<file path="config.mk">
export PLATFORM = ihp-sg13g2
export DESIGN_NAME = uart_tx
export DESIGN_NICKNAME = d
export VERILOG_FILES = /design/src/rtl/uart_tx_pkg.sv /design/src/rtl/uart_tx_fifo.sv /design/src/rtl/uart_tx.sv
export SDC_FILE = /design/constraint.sdc
export NUM_CORES = 1
export LEC_CHECK = 0
export BUFFER_PORTS_ARGS = -buffer_cell sg13g2_buf_2
export CAP_MARGIN = 25
export CORE_MARGIN = 18
export CORE_UTILIZATION = 47
export CTS_CLUSTER_SIZE = 5
export DETAILED_ROUTE_END_ITERATION = 7
export GPL_TIMING_DRIVEN = 0
export PLACE_DENSITY = 0.66
export RECOVER_POWER = 25
export SLEW_MARGIN = 20
export SYNTH_ARGS = -nofsm -noshare
export SYNTH_HDL_FRONTEND = slang
export SYNTH_HIERARCHICAL = 1
export SYNTH_SLANG_ARGS = --single-unit
</file>
<file path="constraint.sdc">
create_clock -name clk50 -period 1.9 [get_ports clk50]
set_input_delay 0.285 -clock clk50 [delete_from_list [all_inputs] [get_ports clk50]]
set_output_delay 0.285 -clock clk50 [all_outputs]
set_load 0.02 [all_outputs]
</file>
<file path="src/rtl/uart_tx_pkg.sv">
// Shared UART constants and the transmit FSM state type.
package uart_tx_pkg;

    localparam int NUM_DATA_BITS = 8;
    localparam int CLK_FRQ       = 50_000_000;
    localparam int BAUD_RATE_TX  = 115_200;

    typedef enum logic [2:0] {
        IDLE,
        START,
        DATA,
        PARITY,
        STOP
    } tx_state_t;

endpackage

</file>
<file path="src/rtl/uart_tx_fifo.sv">
// Byte FIFO for the UART transmitter; an extra pointer bit separates full from empty.
module uart_tx_fifo #(
    parameter int DEPTH = 4,
    parameter int WIDTH = 8
) (
    input  logic                     clk50,
    input  logic                     reset,
    input  logic                     push,
    input  logic                     pop,
    input  logic [WIDTH-1:0]         din,
    output logic [WIDTH-1:0]         dout,
    output logic                     full,
    output logic                     empty,
    output logic [$clog2(DEPTH):0]   count
);

    localparam int AW = $clog2(DEPTH);

    logic [AW:0]      wr_ptr;
    logic [AW:0]      rd_ptr;
    logic [WIDTH-1:0] mem [DEPTH];
    logic             push_ok;
    logic             pop_ok;

    assign push_ok = push && !full;
    assign pop_ok  = pop && !empty;

    always_ff @(posedge clk50 or negedge reset) begin
        if (!reset) begin
            wr_ptr <= '0;
            rd_ptr <= '0;
        end else begin
            if (push_ok) wr_ptr <= wr_ptr + 1'b1;
            if (pop_ok)  rd_ptr <= rd_ptr + 1'b1;
        end
    end

    // Storage is not reset; the pointers alone define the contents.
    always_ff @(posedge clk50) begin
        if (push_ok) mem[wr_ptr[AW-1:0]] <= din;
    end

    assign dout  = mem[rd_ptr[AW-1:0]];
    assign empty = (wr_ptr == rd_ptr);
    assign full  = (wr_ptr[AW] != rd_ptr[AW]) && (wr_ptr[AW-1:0] == rd_ptr[AW-1:0]);
    assign count = wr_ptr - rd_ptr;

endmodule

</file>
<file path="src/rtl/uart_tx.sv">
// UART transmitter: 8 data bits LSB first, even parity, 1 stop bit, FIFO fed, CTS gated at launch.
module uart_tx #(
    parameter int CLK_FRQ    = uart_tx_pkg::CLK_FRQ,
    parameter int BAUD_RATE  = uart_tx_pkg::BAUD_RATE_TX,
    parameter int FIFO_DEPTH = 4
) (
    input  logic                                   clk50,
    input  logic                                   reset,
    input  logic                                   enable,
    input  logic [uart_tx_pkg::NUM_DATA_BITS-1:0]  tx_data,
    input  logic                                   tx_valid,
    output logic                                   tx_ready,
    input  logic                                   uart_cts,
    output logic                                   uart_txd,
    output logic                                   busy,
    output logic                                   done,
    output logic [$clog2(FIFO_DEPTH):0]            fifo_count
);

    import uart_tx_pkg::*;

    localparam int DIV = CLK_FRQ / BAUD_RATE;
    localparam int CW  = (DIV > 1) ? $clog2(DIV) : 1;
    localparam logic [CW-1:0] CNT_LAST = CW'(DIV - 1);
    localparam logic [2:0]    BIT_LAST = 3'(NUM_DATA_BITS - 1);

    tx_state_t               state, state_next;
    logic [CW-1:0]           cnt, cnt_next;
    logic [2:0]              bit_idx, bit_idx_next;
    logic [NUM_DATA_BITS-1:0] shift, shift_next;
    logic                    parity, parity_next;
    logic                    txd_next;
    logic                    cts_meta, cts_s;
    logic                    fifo_full, fifo_empty;
    logic [NUM_DATA_BITS-1:0] fifo_dout;
    logic                    push, pop, launch, bit_end;

    assign tx_ready = !fifo_full;
    assign push     = tx_valid && tx_ready;
    assign launch   = !fifo_empty && enable && cts_s;
    assign bit_end  = (cnt == CNT_LAST);
    assign busy     = (state != IDLE);
    assign done     = (state == STOP) && bit_end;

    uart_tx_fifo #(
        .DEPTH (FIFO_DEPTH),
        .WIDTH (NUM_DATA_BITS)
    ) u_fifo (
        .clk50 (clk50),
        .reset (reset),
        .push  (push),
        .pop   (pop),
        .din   (tx_data),
        .dout  (fifo_dout),
        .full  (fifo_full),
        .empty (fifo_empty),
        .count (fifo_count)
    );

    always_comb begin
        state_next   = state;
        cnt_next     = bit_end ? '0 : cnt + 1'b1;
        bit_idx_next = bit_idx;
        shift_next   = shift;
        parity_next  = parity;
        pop          = 1'b0;
        txd_next     = 1'b1;

        case (state)
            IDLE: begin
                cnt_next = '0;
                if (launch) begin
                    pop         = 1'b1;
                    shift_next  = fifo_dout;
                    parity_next = ^fifo_dout;
                    state_next  = START;
                end
            end
            START: begin
                if (bit_end) begin
                    bit_idx_next = '0;
                    state_next   = DATA;
                end
            end
            DATA: begin
                if (bit_end) begin
                    if (bit_idx == BIT_LAST) begin
                        state_next = PARITY;
                    end else begin
                        bit_idx_next = bit_idx + 1'b1;
                        shift_next   = {1'b0, shift[NUM_DATA_BITS-1:1]};
                    end
                end
            end
            PARITY: begin
                if (bit_end) state_next = STOP;
            end
            STOP: begin
                if (bit_end) begin
                    // Back-to-back launch from the final stop clock avoids an idle gap.
                    if (launch) begin
                        pop         = 1'b1;
                        shift_next  = fifo_dout;
                        parity_next = ^fifo_dout;
                        state_next  = START;
                    end else begin
                        state_next  = IDLE;
                    end
                end
            end
            default: state_next = IDLE;
        endcase

        // Line level is derived from next-state so uart_txd stays a plain flop.
        case (state_next)
            START:   txd_next = 1'b0;
            DATA:    txd_next = shift_next[0];
            PARITY:  txd_next = parity_next;
            default: txd_next = 1'b1;
        endcase
    end

    always_ff @(posedge clk50 or negedge reset) begin
        if (!reset) begin
            state    <= IDLE;
            cnt      <= '0;
            bit_idx  <= '0;
            shift    <= '0;
            parity   <= 1'b0;
            uart_txd <= 1'b1;
            cts_meta <= 1'b0;
            cts_s    <= 1'b0;
        end else begin
            state    <= state_next;
            cnt      <= cnt_next;
            bit_idx  <= bit_idx_next;
            shift    <= shift_next;
            parity   <= parity_next;
            uart_txd <= txd_next;
            cts_meta <= uart_cts;
            cts_s    <= cts_meta;
        end
    end

endmodule

</file>
==> impl_metrics.xml, run 1 <==
<?xml version="1.0" encoding="UTF-8"?>
<metrics>
  <group name="global_routing">
    <metric name="grt_antenna_before_repair" unit="">0</metric>
    <metric name="grt.total_usage" unit="">0.06139</metric>
    <metric name="grt_start_max_net_pins" unit="">17</metric>
    <metric name="globalRoute.totalOverflow" unit="">0</metric>
    <metric name="first_global_vias" unit="">2422</metric>
    <metric name="first_pass_grt_wire_length" unit="mm">14.94</metric>
  </group>
  <group name="sta">
    <metric name="fmax" unit="MHz">582.8</metric>
    <metric name="finalCritPeriodShare" unit="">0.9031</metric>
    <metric name="final.setup_skew" unit="ns">0.003605</metric>
    <metric name="final-max-slew-violation-count" unit="">0</metric>
    <metric name="report.final.setup_viol" unit="">0</metric>
    <metric name="rsz0062_at_grt" unit="">false</metric>
    <metric name="maxSlewHeadroom" unit="">0.8698</metric>
    <metric name="finalHoldViolCount" unit="">0</metric>
    <metric name="worst-slew-pin-transition" unit="ns">0.3264</metric>
    <metric name="fin_tns_setup" unit="ns">0</metric>
    <metric name="fanout_violations" unit="">1</metric>
    <metric name="finalCriticalPeriod" unit="ns">1.716</metric>
  </group>
  <group name="critical_path">
    <metric name="worst-endpoint-arrival" unit="ns">1.93</metric>
    <metric name="cp_max_fo" unit="">8</metric>
    <metric name="critPathBufInv" unit="">3</metric>
    <metric name="cp-end-kind" unit="">flip-flop</metric>
    <metric name="setup.worst_path.start_class" unit="">flip-flop</metric>
    <metric name="cp_top_family" unit="">simple AND/OR/NAND/NOR gates</metric>
    <metric name="crit_path_cell_trace" unit="">xnor2_1, nand3_1, inv_1, nand3b_1, nand2b_2, o21ai_1, buf_4, buf_2, nand4_1, xnor2_1</metric>
    <metric name="worst_path_largest_cell_delay" unit="ns">0.26</metric>
    <metric name="worst_path_most_repeated_cell" unit="">xnor2_1</metric>
    <metric name="worstPathRequired" unit="ns">2.11</metric>
    <metric name="slowest_stage" unit="">dfrbpq_1</metric>
    <metric name="critPathKind" unit="">flip-flop to flip-flop</metric>
  </group>
  <group name="floorplan">
    <metric name="tapcell_cnt" unit="">0</metric>
    <metric name="io_pins" unit="">20</metric>
    <metric name="core_area" unit="µm²">12210</metric>
    <metric name="die_span_in_y" unit="µm">147.7</metric>
    <metric name="die_width" unit="µm">147.7</metric>
    <metric name="floorplan.die_area" unit="µm²">21810</metric>
    <metric name="floorplan.initialDensity" unit="">0.4801</metric>
    <metric name="rows" unit="">29</metric>
  </group>
  <group name="clocking">
    <metric name="cts_tree" unit="">built</metric>
    <metric name="clk_path_buf_depth" unit="">2</metric>
    <metric name="ctsHtreeMaxLevel" unit="">4</metric>
    <metric name="clkLatencyLatePin" unit="ns">0.33</metric>
    <metric name="clock-sinks" unit="">65</metric>
    <metric name="root_buffer" unit="">buf_4</metric>
    <metric name="cts_inserted_buffers" unit="">17</metric>
    <metric name="cts.reportedPaths.clkPinSlew" unit="ns">0.03</metric>
  </group>
  <group name="detailed_routing">
    <metric name="routed-via-count" unit="">2321</metric>
    <metric name="drt-wirelength-per-cell" unit="µm">23.66</metric>
    <metric name="ant_nets" unit="">0</metric>
    <metric name="drt_pass1_iterations" unit="">4</metric>
    <metric name="drt_first_iter_violations" unit="">160</metric>
    <metric name="drt_wl_total" unit="mm">9.131</metric>
    <metric name="drt-vias-per-instance" unit="">6.013</metric>
    <metric name="drc_errors" unit="">0</metric>
  </group>
  <group name="layout">
    <metric name="final_core_utilization" unit="">0.5626</metric>
    <metric name="area_delta_synth_final" unit="%">17.18</metric>
    <metric name="nets" unit="">386</metric>
    <metric name="drive_gt1_frac" unit="">0.1295</metric>
    <metric name="insertedDiodeCount" unit="">0</metric>
  </group>
  <group name="synth">
    <metric name="syn_area_per_cell" unit="µm²">20.35</metric>
    <metric name="postSynthRegisterBits" unit="">65</metric>
    <metric name="synth_warnings" unit="">4</metric>
    <metric name="netlist_instances" unit="">288</metric>
    <metric name="yosysTopAreaCellShare" unit="">0.5434</metric>
    <metric name="synth_largest_area_cell" unit="">dfrbpq_1</metric>
    <metric name="seq_area_frac_synth" unit="">0.5434</metric>
    <metric name="synth.cell_area" unit="µm²">5861</metric>
    <metric name="synth_top_flop_cell" unit="">dfrbpq_1</metric>
    <metric name="netlist-cell-type-count" unit="">32</metric>
    <metric name="post_synth_main_area_contributors" unit="">dfrbpq_1, mux2_1, xnor2_1</metric>
  </group>
  <group name="pwr">
    <metric name="power-per-cell-area" unit="nW/µm²">633.3</metric>
    <metric name="seq_power_share" unit="">0.573</metric>
    <metric name="switching_power" unit="µW">870.4</metric>
    <metric name="power_frac_comb" unit="">0.183</metric>
    <metric name="power.ir.vdd_worst" unit="mV">4.783</metric>
    <metric name="cellLeakagePower" unit="µW">0.3742</metric>
    <metric name="cellInternalPower" unit="µW">3479</metric>
    <metric name="power_frac_clock" unit="">0.244</metric>
    <metric name="p_sw_frac" unit="">0.2001</metric>
  </group>
  <group name="placed_design">
    <metric name="port_buffers" unit="">19</metric>
    <metric name="finalWeightedCongestion" unit="">0.4528</metric>
    <metric name="place_hpwl" unit="mm">6.618</metric>
  </group>
  <group name="outcome">
    <metric name="status" unit="">complete, but fails checks</metric>
    <metric name="violations" unit="">max-fanout violations</metric>
  </group>
  <group name="flow_run">
    <metric name="timing.max_cap.violations" unit="">0</metric>
  </group>
  <group name="min_path">
    <metric name="worst_hold_path_type" unit="">input pin to flip-flop</metric>
  </group>
</metrics>
==> timing repair <==
item | CTS | global route
endpoints found under the hold margin | 0 | 1
setup buffers | 0 | 1
resized for setup | 0 | 3
setup endpoints to repair | 0 | 4
hold buffers | 0 | 1
==> placed cells by master, fill, tap and decap left out, types with 7 or more instances in the layout <==
| master | synthesis | final |
|---|---|---|
| mux4_1 | 8 | 8 |
| a21oi_1 | 7 | 7 |
| nor2_1 | 21 | 20 |
| xnor2_1 | 22 | 22 |
| nand2_1 | 30 | 30 |
| buf_1 | 6 | 20 |
| nand3_1 | 17 | 17 |
| tiehi | 1 | 32 |
| inv_1 | 14 | 29 |
| o21ai_1 | 13 | 13 |
| a22oi_1 | 8 | 8 |
| mux2_1 | 35 | 35 |
| buf_8 | 1 | 17 |
| dfrbpq_1 | 65 | 65 |
| buf_2 | 3 | 23 |
==> metrics by stage <==
step | total power (µW) | instance area, µm² | hold WS (ns) | worst slack, ns | instances
global placement | 3273 | 6258 | 0.2025 | 0.2888 | 338
finish | 4349 | 6868 | 0.1734 | 0.1841 | 386
CTS | 4373 | 6833 | 0.03108 | 0.07882 | 384
detailed placement | 3300 | 6359 | 0.2056 | 0.09299 | 352
floorplan | 3102 | 6086 | 0.1836 | 0.4875 | 319
global route | 4551 | 6868 | 0.1458 | 0.02579 | 386
==> cell families after synthesis <==
group | after synthesis | synth area share
AOI/OAI and AO/OA | 32 | 0.05537
xor gates and xnor gates | 27 | 0.06688
DFF | 65 | 0.5434
other | 1 | 0.001238
buffers and inverters | 26 | 0.03406
and+or+nand+nor | 94 | 0.1387
muxes | 43 | 0.1604
==> worst register-to-register path: cells and delay by family, from the launching register on <==
family                    cells  stage delay (ns)
AOI/OAI and AO/OA             1             0.15
and+or+nand+nor               4             0.64
xor gates and xnor gates      2             0.26
DFF                           1             0.26
buffers and inverters         3             0.31
==> synth_stat cells (2+ instances only) <==
cell type   n
dfrbpq_1   65
mux4_1      8
nor2_1     21
xnor2_1    22
and2_1      2
buf_4       2
inv_1      14
nor4_1      3
o21ai_1    13
and3_1      2
a21oi_1     7
nor3_2      2
nor3_1      2
buf_1       6
nand2b_1    2
nand2_1    30
nand3_1    17
a21oi_2     2
a22oi_1     8
xor2_1      5
buf_2       3
nor2b_1     4
nand4_1     5
mux2_1     35
==> sequential cells by signal, indices dropped and copies added, names as in the netlist <==
signal	cells
cnt	9
cts_s	1
u_fifo/rd_ptr	3
uart_txd	1
state	3
cts_meta	1
parity	1
bit_idx	3
u_fifo/mem	32
shift	8
u_fifo/wr_ptr	3
==> power by group through the flow <==
stage	sequential, µW	clock, µW	combinational [µW]
floorplan	2460	0	641
global placement	2500	0	768
detailed placement	2510	0	788
CTS	2490	1080	796
global route	2520	1150	872
finish	2490	1060	795
==> layer usage <==
| layer | GRT usage | wire length, µm | share of wire |
|---|---|---|---|
| Metal3 | 0.09417 | 3908 | 0.43 |
| Metal4 | 0.002340 | 250 | 0.027 |
| Metal2 | 0.1568 | 4972 | 0.54 |
| Metal5 | 0 | 0 | 0 |
==> path summary, 6_finish.rpt <==
check                                 startpoint          endpoint  slack [ns]  depth (start not counted)
worst max register to register  u_fifo/wr_ptr[1]  u_fifo/rd_ptr[2]        0.18                         10
min in group asynchronous                  reset            cnt[6]        0.31                          2
worst min-delay path                  tx_data[3]  u_fifo/mem[2][3]        0.17                          2
worst max-delay path            u_fifo/wr_ptr[1]  u_fifo/rd_ptr[2]        0.18                         10
max in group asynchronous                  reset            cnt[3]        1.00                          4
worst min register to register          cts_meta             cts_s        0.21                          0
==> final cells by class <==
cell class              count  area [µm²]
tie cells                  32       232.2
fillers                   646        5340
repair buffers             35       299.4
inverters                  14       76.20
clock buffers              17       391.9
multi-input cells         196        2478
flip-flops and latches     65        3184
clock inverters            15       81.65
plain buffers              12       123.4
No activity file was read; power rests on OpenSTA's default activity.
==> run 2: changes to the inputs <==
--- a/config.mk
+++ b/config.mk
@@ -14,6 +14,7 @@
 export GPL_TIMING_DRIVEN = 0
 export PLACE_DENSITY = 0.66
 export RECOVER_POWER = 25
+export REMOVE_ABC_BUFFERS = 1
 export SLEW_MARGIN = 20
 export SYNTH_ARGS = -nofsm -noshare
 export SYNTH_HDL_FRONTEND = slang
==> run 2 against run 1 <==
  * The run still ends with max-fanout violations unresolved
  * Combinational power hardly changed
  * Hold slack worse by 0.13 ns
  * Power hardly changed
  * Sequential power hardly changed
  * Design area is 0.82% lower
  * Maximum frequency is 1.9% lower
  * Sequential cell count stayed put
  * Final cell count is 1.6% lower
  * Clock power hardly changed
  * Critical path depth stayed put
  * Die area stayed put
  * Utilization is 0.46 points lower
==> impl_metrics.xml, run 2 (synthesis results as in run 1) <==
<?xml version="1.0" encoding="UTF-8"?>
<metrics>
  <group name="clocking">
    <metric name="root_buffer" unit="">buf_4</metric>
    <metric name="cts_inserted_buffers" unit="">17</metric>
    <metric name="clkLatencyLatePin" unit="ns">0.33</metric>
    <metric name="cts.reportedPaths.clkPinSlew" unit="ns">0.03</metric>
    <metric name="ctsHtreeMaxLevel" unit="">4</metric>
    <metric name="cts_tree" unit="">built</metric>
    <metric name="clock-sinks" unit="">65</metric>
    <metric name="clk_path_buf_depth" unit="">2</metric>
  </group>
  <group name="global_routing">
    <metric name="grt_start_max_net_pins" unit="">17</metric>
    <metric name="grt_antenna_before_repair" unit="">0</metric>
    <metric name="first_global_vias" unit="">2338</metric>
    <metric name="first_pass_grt_wire_length" unit="mm">14.61</metric>
    <metric name="globalRoute.totalOverflow" unit="">0</metric>
    <metric name="grt.total_usage" unit="">0.06056</metric>
  </group>
  <group name="floorplan">
    <metric name="core_area" unit="µm²">12210</metric>
    <metric name="tapcell_cnt" unit="">0</metric>
    <metric name="die_width" unit="µm">147.7</metric>
    <metric name="rows" unit="">29</metric>
    <metric name="die_span_in_y" unit="µm">147.7</metric>
    <metric name="floorplan.die_area" unit="µm²">21810</metric>
    <metric name="floorplan.initialDensity" unit="">0.4801</metric>
    <metric name="io_pins" unit="">20</metric>
  </group>
  <group name="layout">
    <metric name="nets" unit="">380</metric>
    <metric name="insertedDiodeCount" unit="">0</metric>
    <metric name="drive_gt1_frac" unit="">0.1316</metric>
    <metric name="area_delta_synth_final" unit="%">16.22</metric>
    <metric name="layout.cells.most_common_list" unit="">dfrbpq_1, mux2_1, tiehi</metric>
    <metric name="largest_register_ff_count" unit="">32</metric>
    <metric name="mostFrequentLayoutCell" unit="">dfrbpq_1</metric>
    <metric name="num-fill-cells" unit="">649</metric>
    <metric name="final_area" unit="µm²">6811</metric>
    <metric name="post_layout_nonfiller_instances" unit="">380</metric>
  </group>
  <group name="critical_path">
    <metric name="worstPathRequired" unit="ns">2.11</metric>
    <metric name="worst-endpoint-arrival" unit="ns">1.96</metric>
    <metric name="cp-end-kind" unit="">flip-flop</metric>
    <metric name="cp_max_fo" unit="">8</metric>
    <metric name="setup.worst_path.start_class" unit="">flip-flop</metric>
    <metric name="crit_path_cell_trace" unit="">buf_4, xnor2_1, nand3_1, inv_1, nand3b_1, nand2b_2, o21ai_1, buf_4, nand4_1, xnor2_1</metric>
    <metric name="slowest_stage" unit="">dfrbpq_2</metric>
    <metric name="critPathKind" unit="">flip-flop to flip-flop</metric>
    <metric name="worst_path_largest_cell_delay" unit="ns">0.26</metric>
  </group>
  <group name="pwr">
    <metric name="power.ir.vdd_worst" unit="mV">6.970</metric>
    <metric name="power_frac_comb" unit="">0.182</metric>
    <metric name="power-per-cell-area" unit="nW/µm²">638.6</metric>
    <metric name="cellLeakagePower" unit="µW">0.3758</metric>
    <metric name="switching_power" unit="µW">870.6</metric>
    <metric name="cellInternalPower" unit="µW">3479</metric>
    <metric name="p_sw_frac" unit="">0.2002</metric>
    <metric name="seq_power_share" unit="">0.574</metric>
    <metric name="power_frac_clock" unit="">0.244</metric>
  </group>
  <group name="detailed_routing">
    <metric name="drt-vias-per-instance" unit="">5.824</metric>
    <metric name="routed-wl-metal3" unit="mm">3.790</metric>
    <metric name="drc_errors" unit="">0</metric>
    <metric name="wirelength_metal2" unit="mm">5.129</metric>
    <metric name="drt_first_iter_violations" unit="">111</metric>
    <metric name="ant_nets" unit="">0</metric>
    <metric name="metal4RoutedLength" unit="µm">125</metric>
    <metric name="drt_pass1_iterations" unit="">4</metric>
    <metric name="drt-wirelength-per-cell" unit="µm">23.81</metric>
    <metric name="drt_wl_total" unit="mm">9.046</metric>
    <metric name="routed-via-count" unit="">2213</metric>
    <metric name="route.top_layer_used" unit="">Metal4</metric>
  </group>
  <group name="placed_design">
    <metric name="place_hpwl" unit="mm">6.482</metric>
    <metric name="finalWeightedCongestion" unit="">0.4643</metric>
    <metric name="port_buffers" unit="">19</metric>
    <metric name="placedInstanceArea" unit="µm²">6272</metric>
    <metric name="post-place-cells" unit="">345</metric>
  </group>
  <group name="min_path">
    <metric name="worst_hold_path_type" unit="">input pin to flip-flop</metric>
  </group>
  <group name="flow_run">
    <metric name="timing.max_cap.violations" unit="">0</metric>
  </group>
  <group name="sta">
    <metric name="maxSlewHeadroom" unit="">0.8698</metric>
    <metric name="rsz0062_at_grt" unit="">true</metric>
    <metric name="finalHoldViolCount" unit="">0</metric>
    <metric name="fmax" unit="MHz">571.9</metric>
    <metric name="final-max-slew-violation-count" unit="">0</metric>
    <metric name="fanout_violations" unit="">1</metric>
    <metric name="final.setup_skew" unit="ns">0.004164</metric>
    <metric name="finalCritPeriodShare" unit="">0.9202</metric>
    <metric name="finalCriticalPeriod" unit="ns">1.748</metric>
    <metric name="worst-slew-pin-transition" unit="ns">0.3264</metric>
    <metric name="report.final.setup_viol" unit="">0</metric>
  </group>
  <group name="outcome">
    <metric name="violations" unit="">max-fanout violations</metric>
    <metric name="status" unit="">complete, but fails checks</metric>
  </group>
</metrics>
==> run 2: cell count changes in the layout (fill, tap and decap cells not counted) <==
cell	before	now
buf_4	3	5
dfrbpq_1	65	63
buf_1	20	17
buf_2	23	20
buf_8	17	16
dlygate4sd3_1	1	0
dfrbpq_2	0	2
==> run 2: power by group through the flow <==
stage	logic, µW	clock network (µW)	registers (µW)
finish	792	1060	2500
global route	867	1150	2530
CTS	790	1080	2500
detailed placement	781	0	2520
global placement	763	0	2510
floorplan	632	0	2460
==> run 2: final cells by class <==
cell class              count  area [µm²]  share of cell area
clock inverters            15       81.65             0.01199
multi-input cells         196        2478              0.3639
inverters                  14       76.20             0.01119
tie cells                  32       232.2             0.03410
clock buffers              17       391.9             0.05754
repair buffers             41       362.9             0.05328
flip-flops and latches     65        3188              0.4680
==> run 2: layer usage <==
layer / vias up / GRT usage
Metal1: 1204 / -
Metal2: 983 / 0.1570
Metal3: 26 / 0.09288
Metal4: 0 / 0
Metal5: - / 0
==> run 2: repair_timing <==
item / 4_1_cts / 5_1_grt
cloned: 0 / 0
gates resized for setup: 5 / 6
pin swaps: 1 / 1
hold buffers: 0 / 0
endpoints found under the setup margin: 46 / 36
setup buffers: 1 / 4
==> run 2: worst max-delay path: cells and delay by family, from the launching register on <==
kind            cells  cell delay, ns
compound gates      1            0.15
buf+inv             3            0.38
simple gates        4            0.62
xor+xnor            2            0.24
flops               1            0.26
==> run 2: worst paths after layout <==
| path | startpoint | end | slack, ns | cells past startpoint |
|---|---|---|---|---|
| worst max-delay path | u_fifo/rd_ptr[1] | u_fifo/rd_ptr[2] | 0.15 | 10 |
| max in group asynchronous | reset | shift[5] | 1.10 | 4 |
| worst min-delay path | uart_cts | cts_meta | 0.04 | 1 |
| min in group asynchronous | reset | cnt[8] | 0.24 | 2 |
| worst max register to register | u_fifo/rd_ptr[1] | u_fifo/rd_ptr[2] | 0.15 | 10 |
| worst min register to register | cts_meta | cts_s | 0.19 | 0 |
==> run 2: through the flow <==
stage | util | setup WS (ns) | hold WS [ns] | setup TNS [ns] | total power (µW)
after floorplan | - | 0.05245 | 0.1836 | 0 | 3093
after global placement | 0.5025 | -0.4177 | 0.1863 | -6.901 | 3271
after global routing | 0.5580 | -0.01349 | 0.01177 | -0.01630 | 4543
after detailed placement | 0.5138 | -0.4282 | 0.1842 | -11.51 | 3299
final | 0.5580 | 0.1516 | 0.04059 | 0 | 4350
after CTS | 0.5534 | 0.007977 | 0.03012 | 0 | 4372
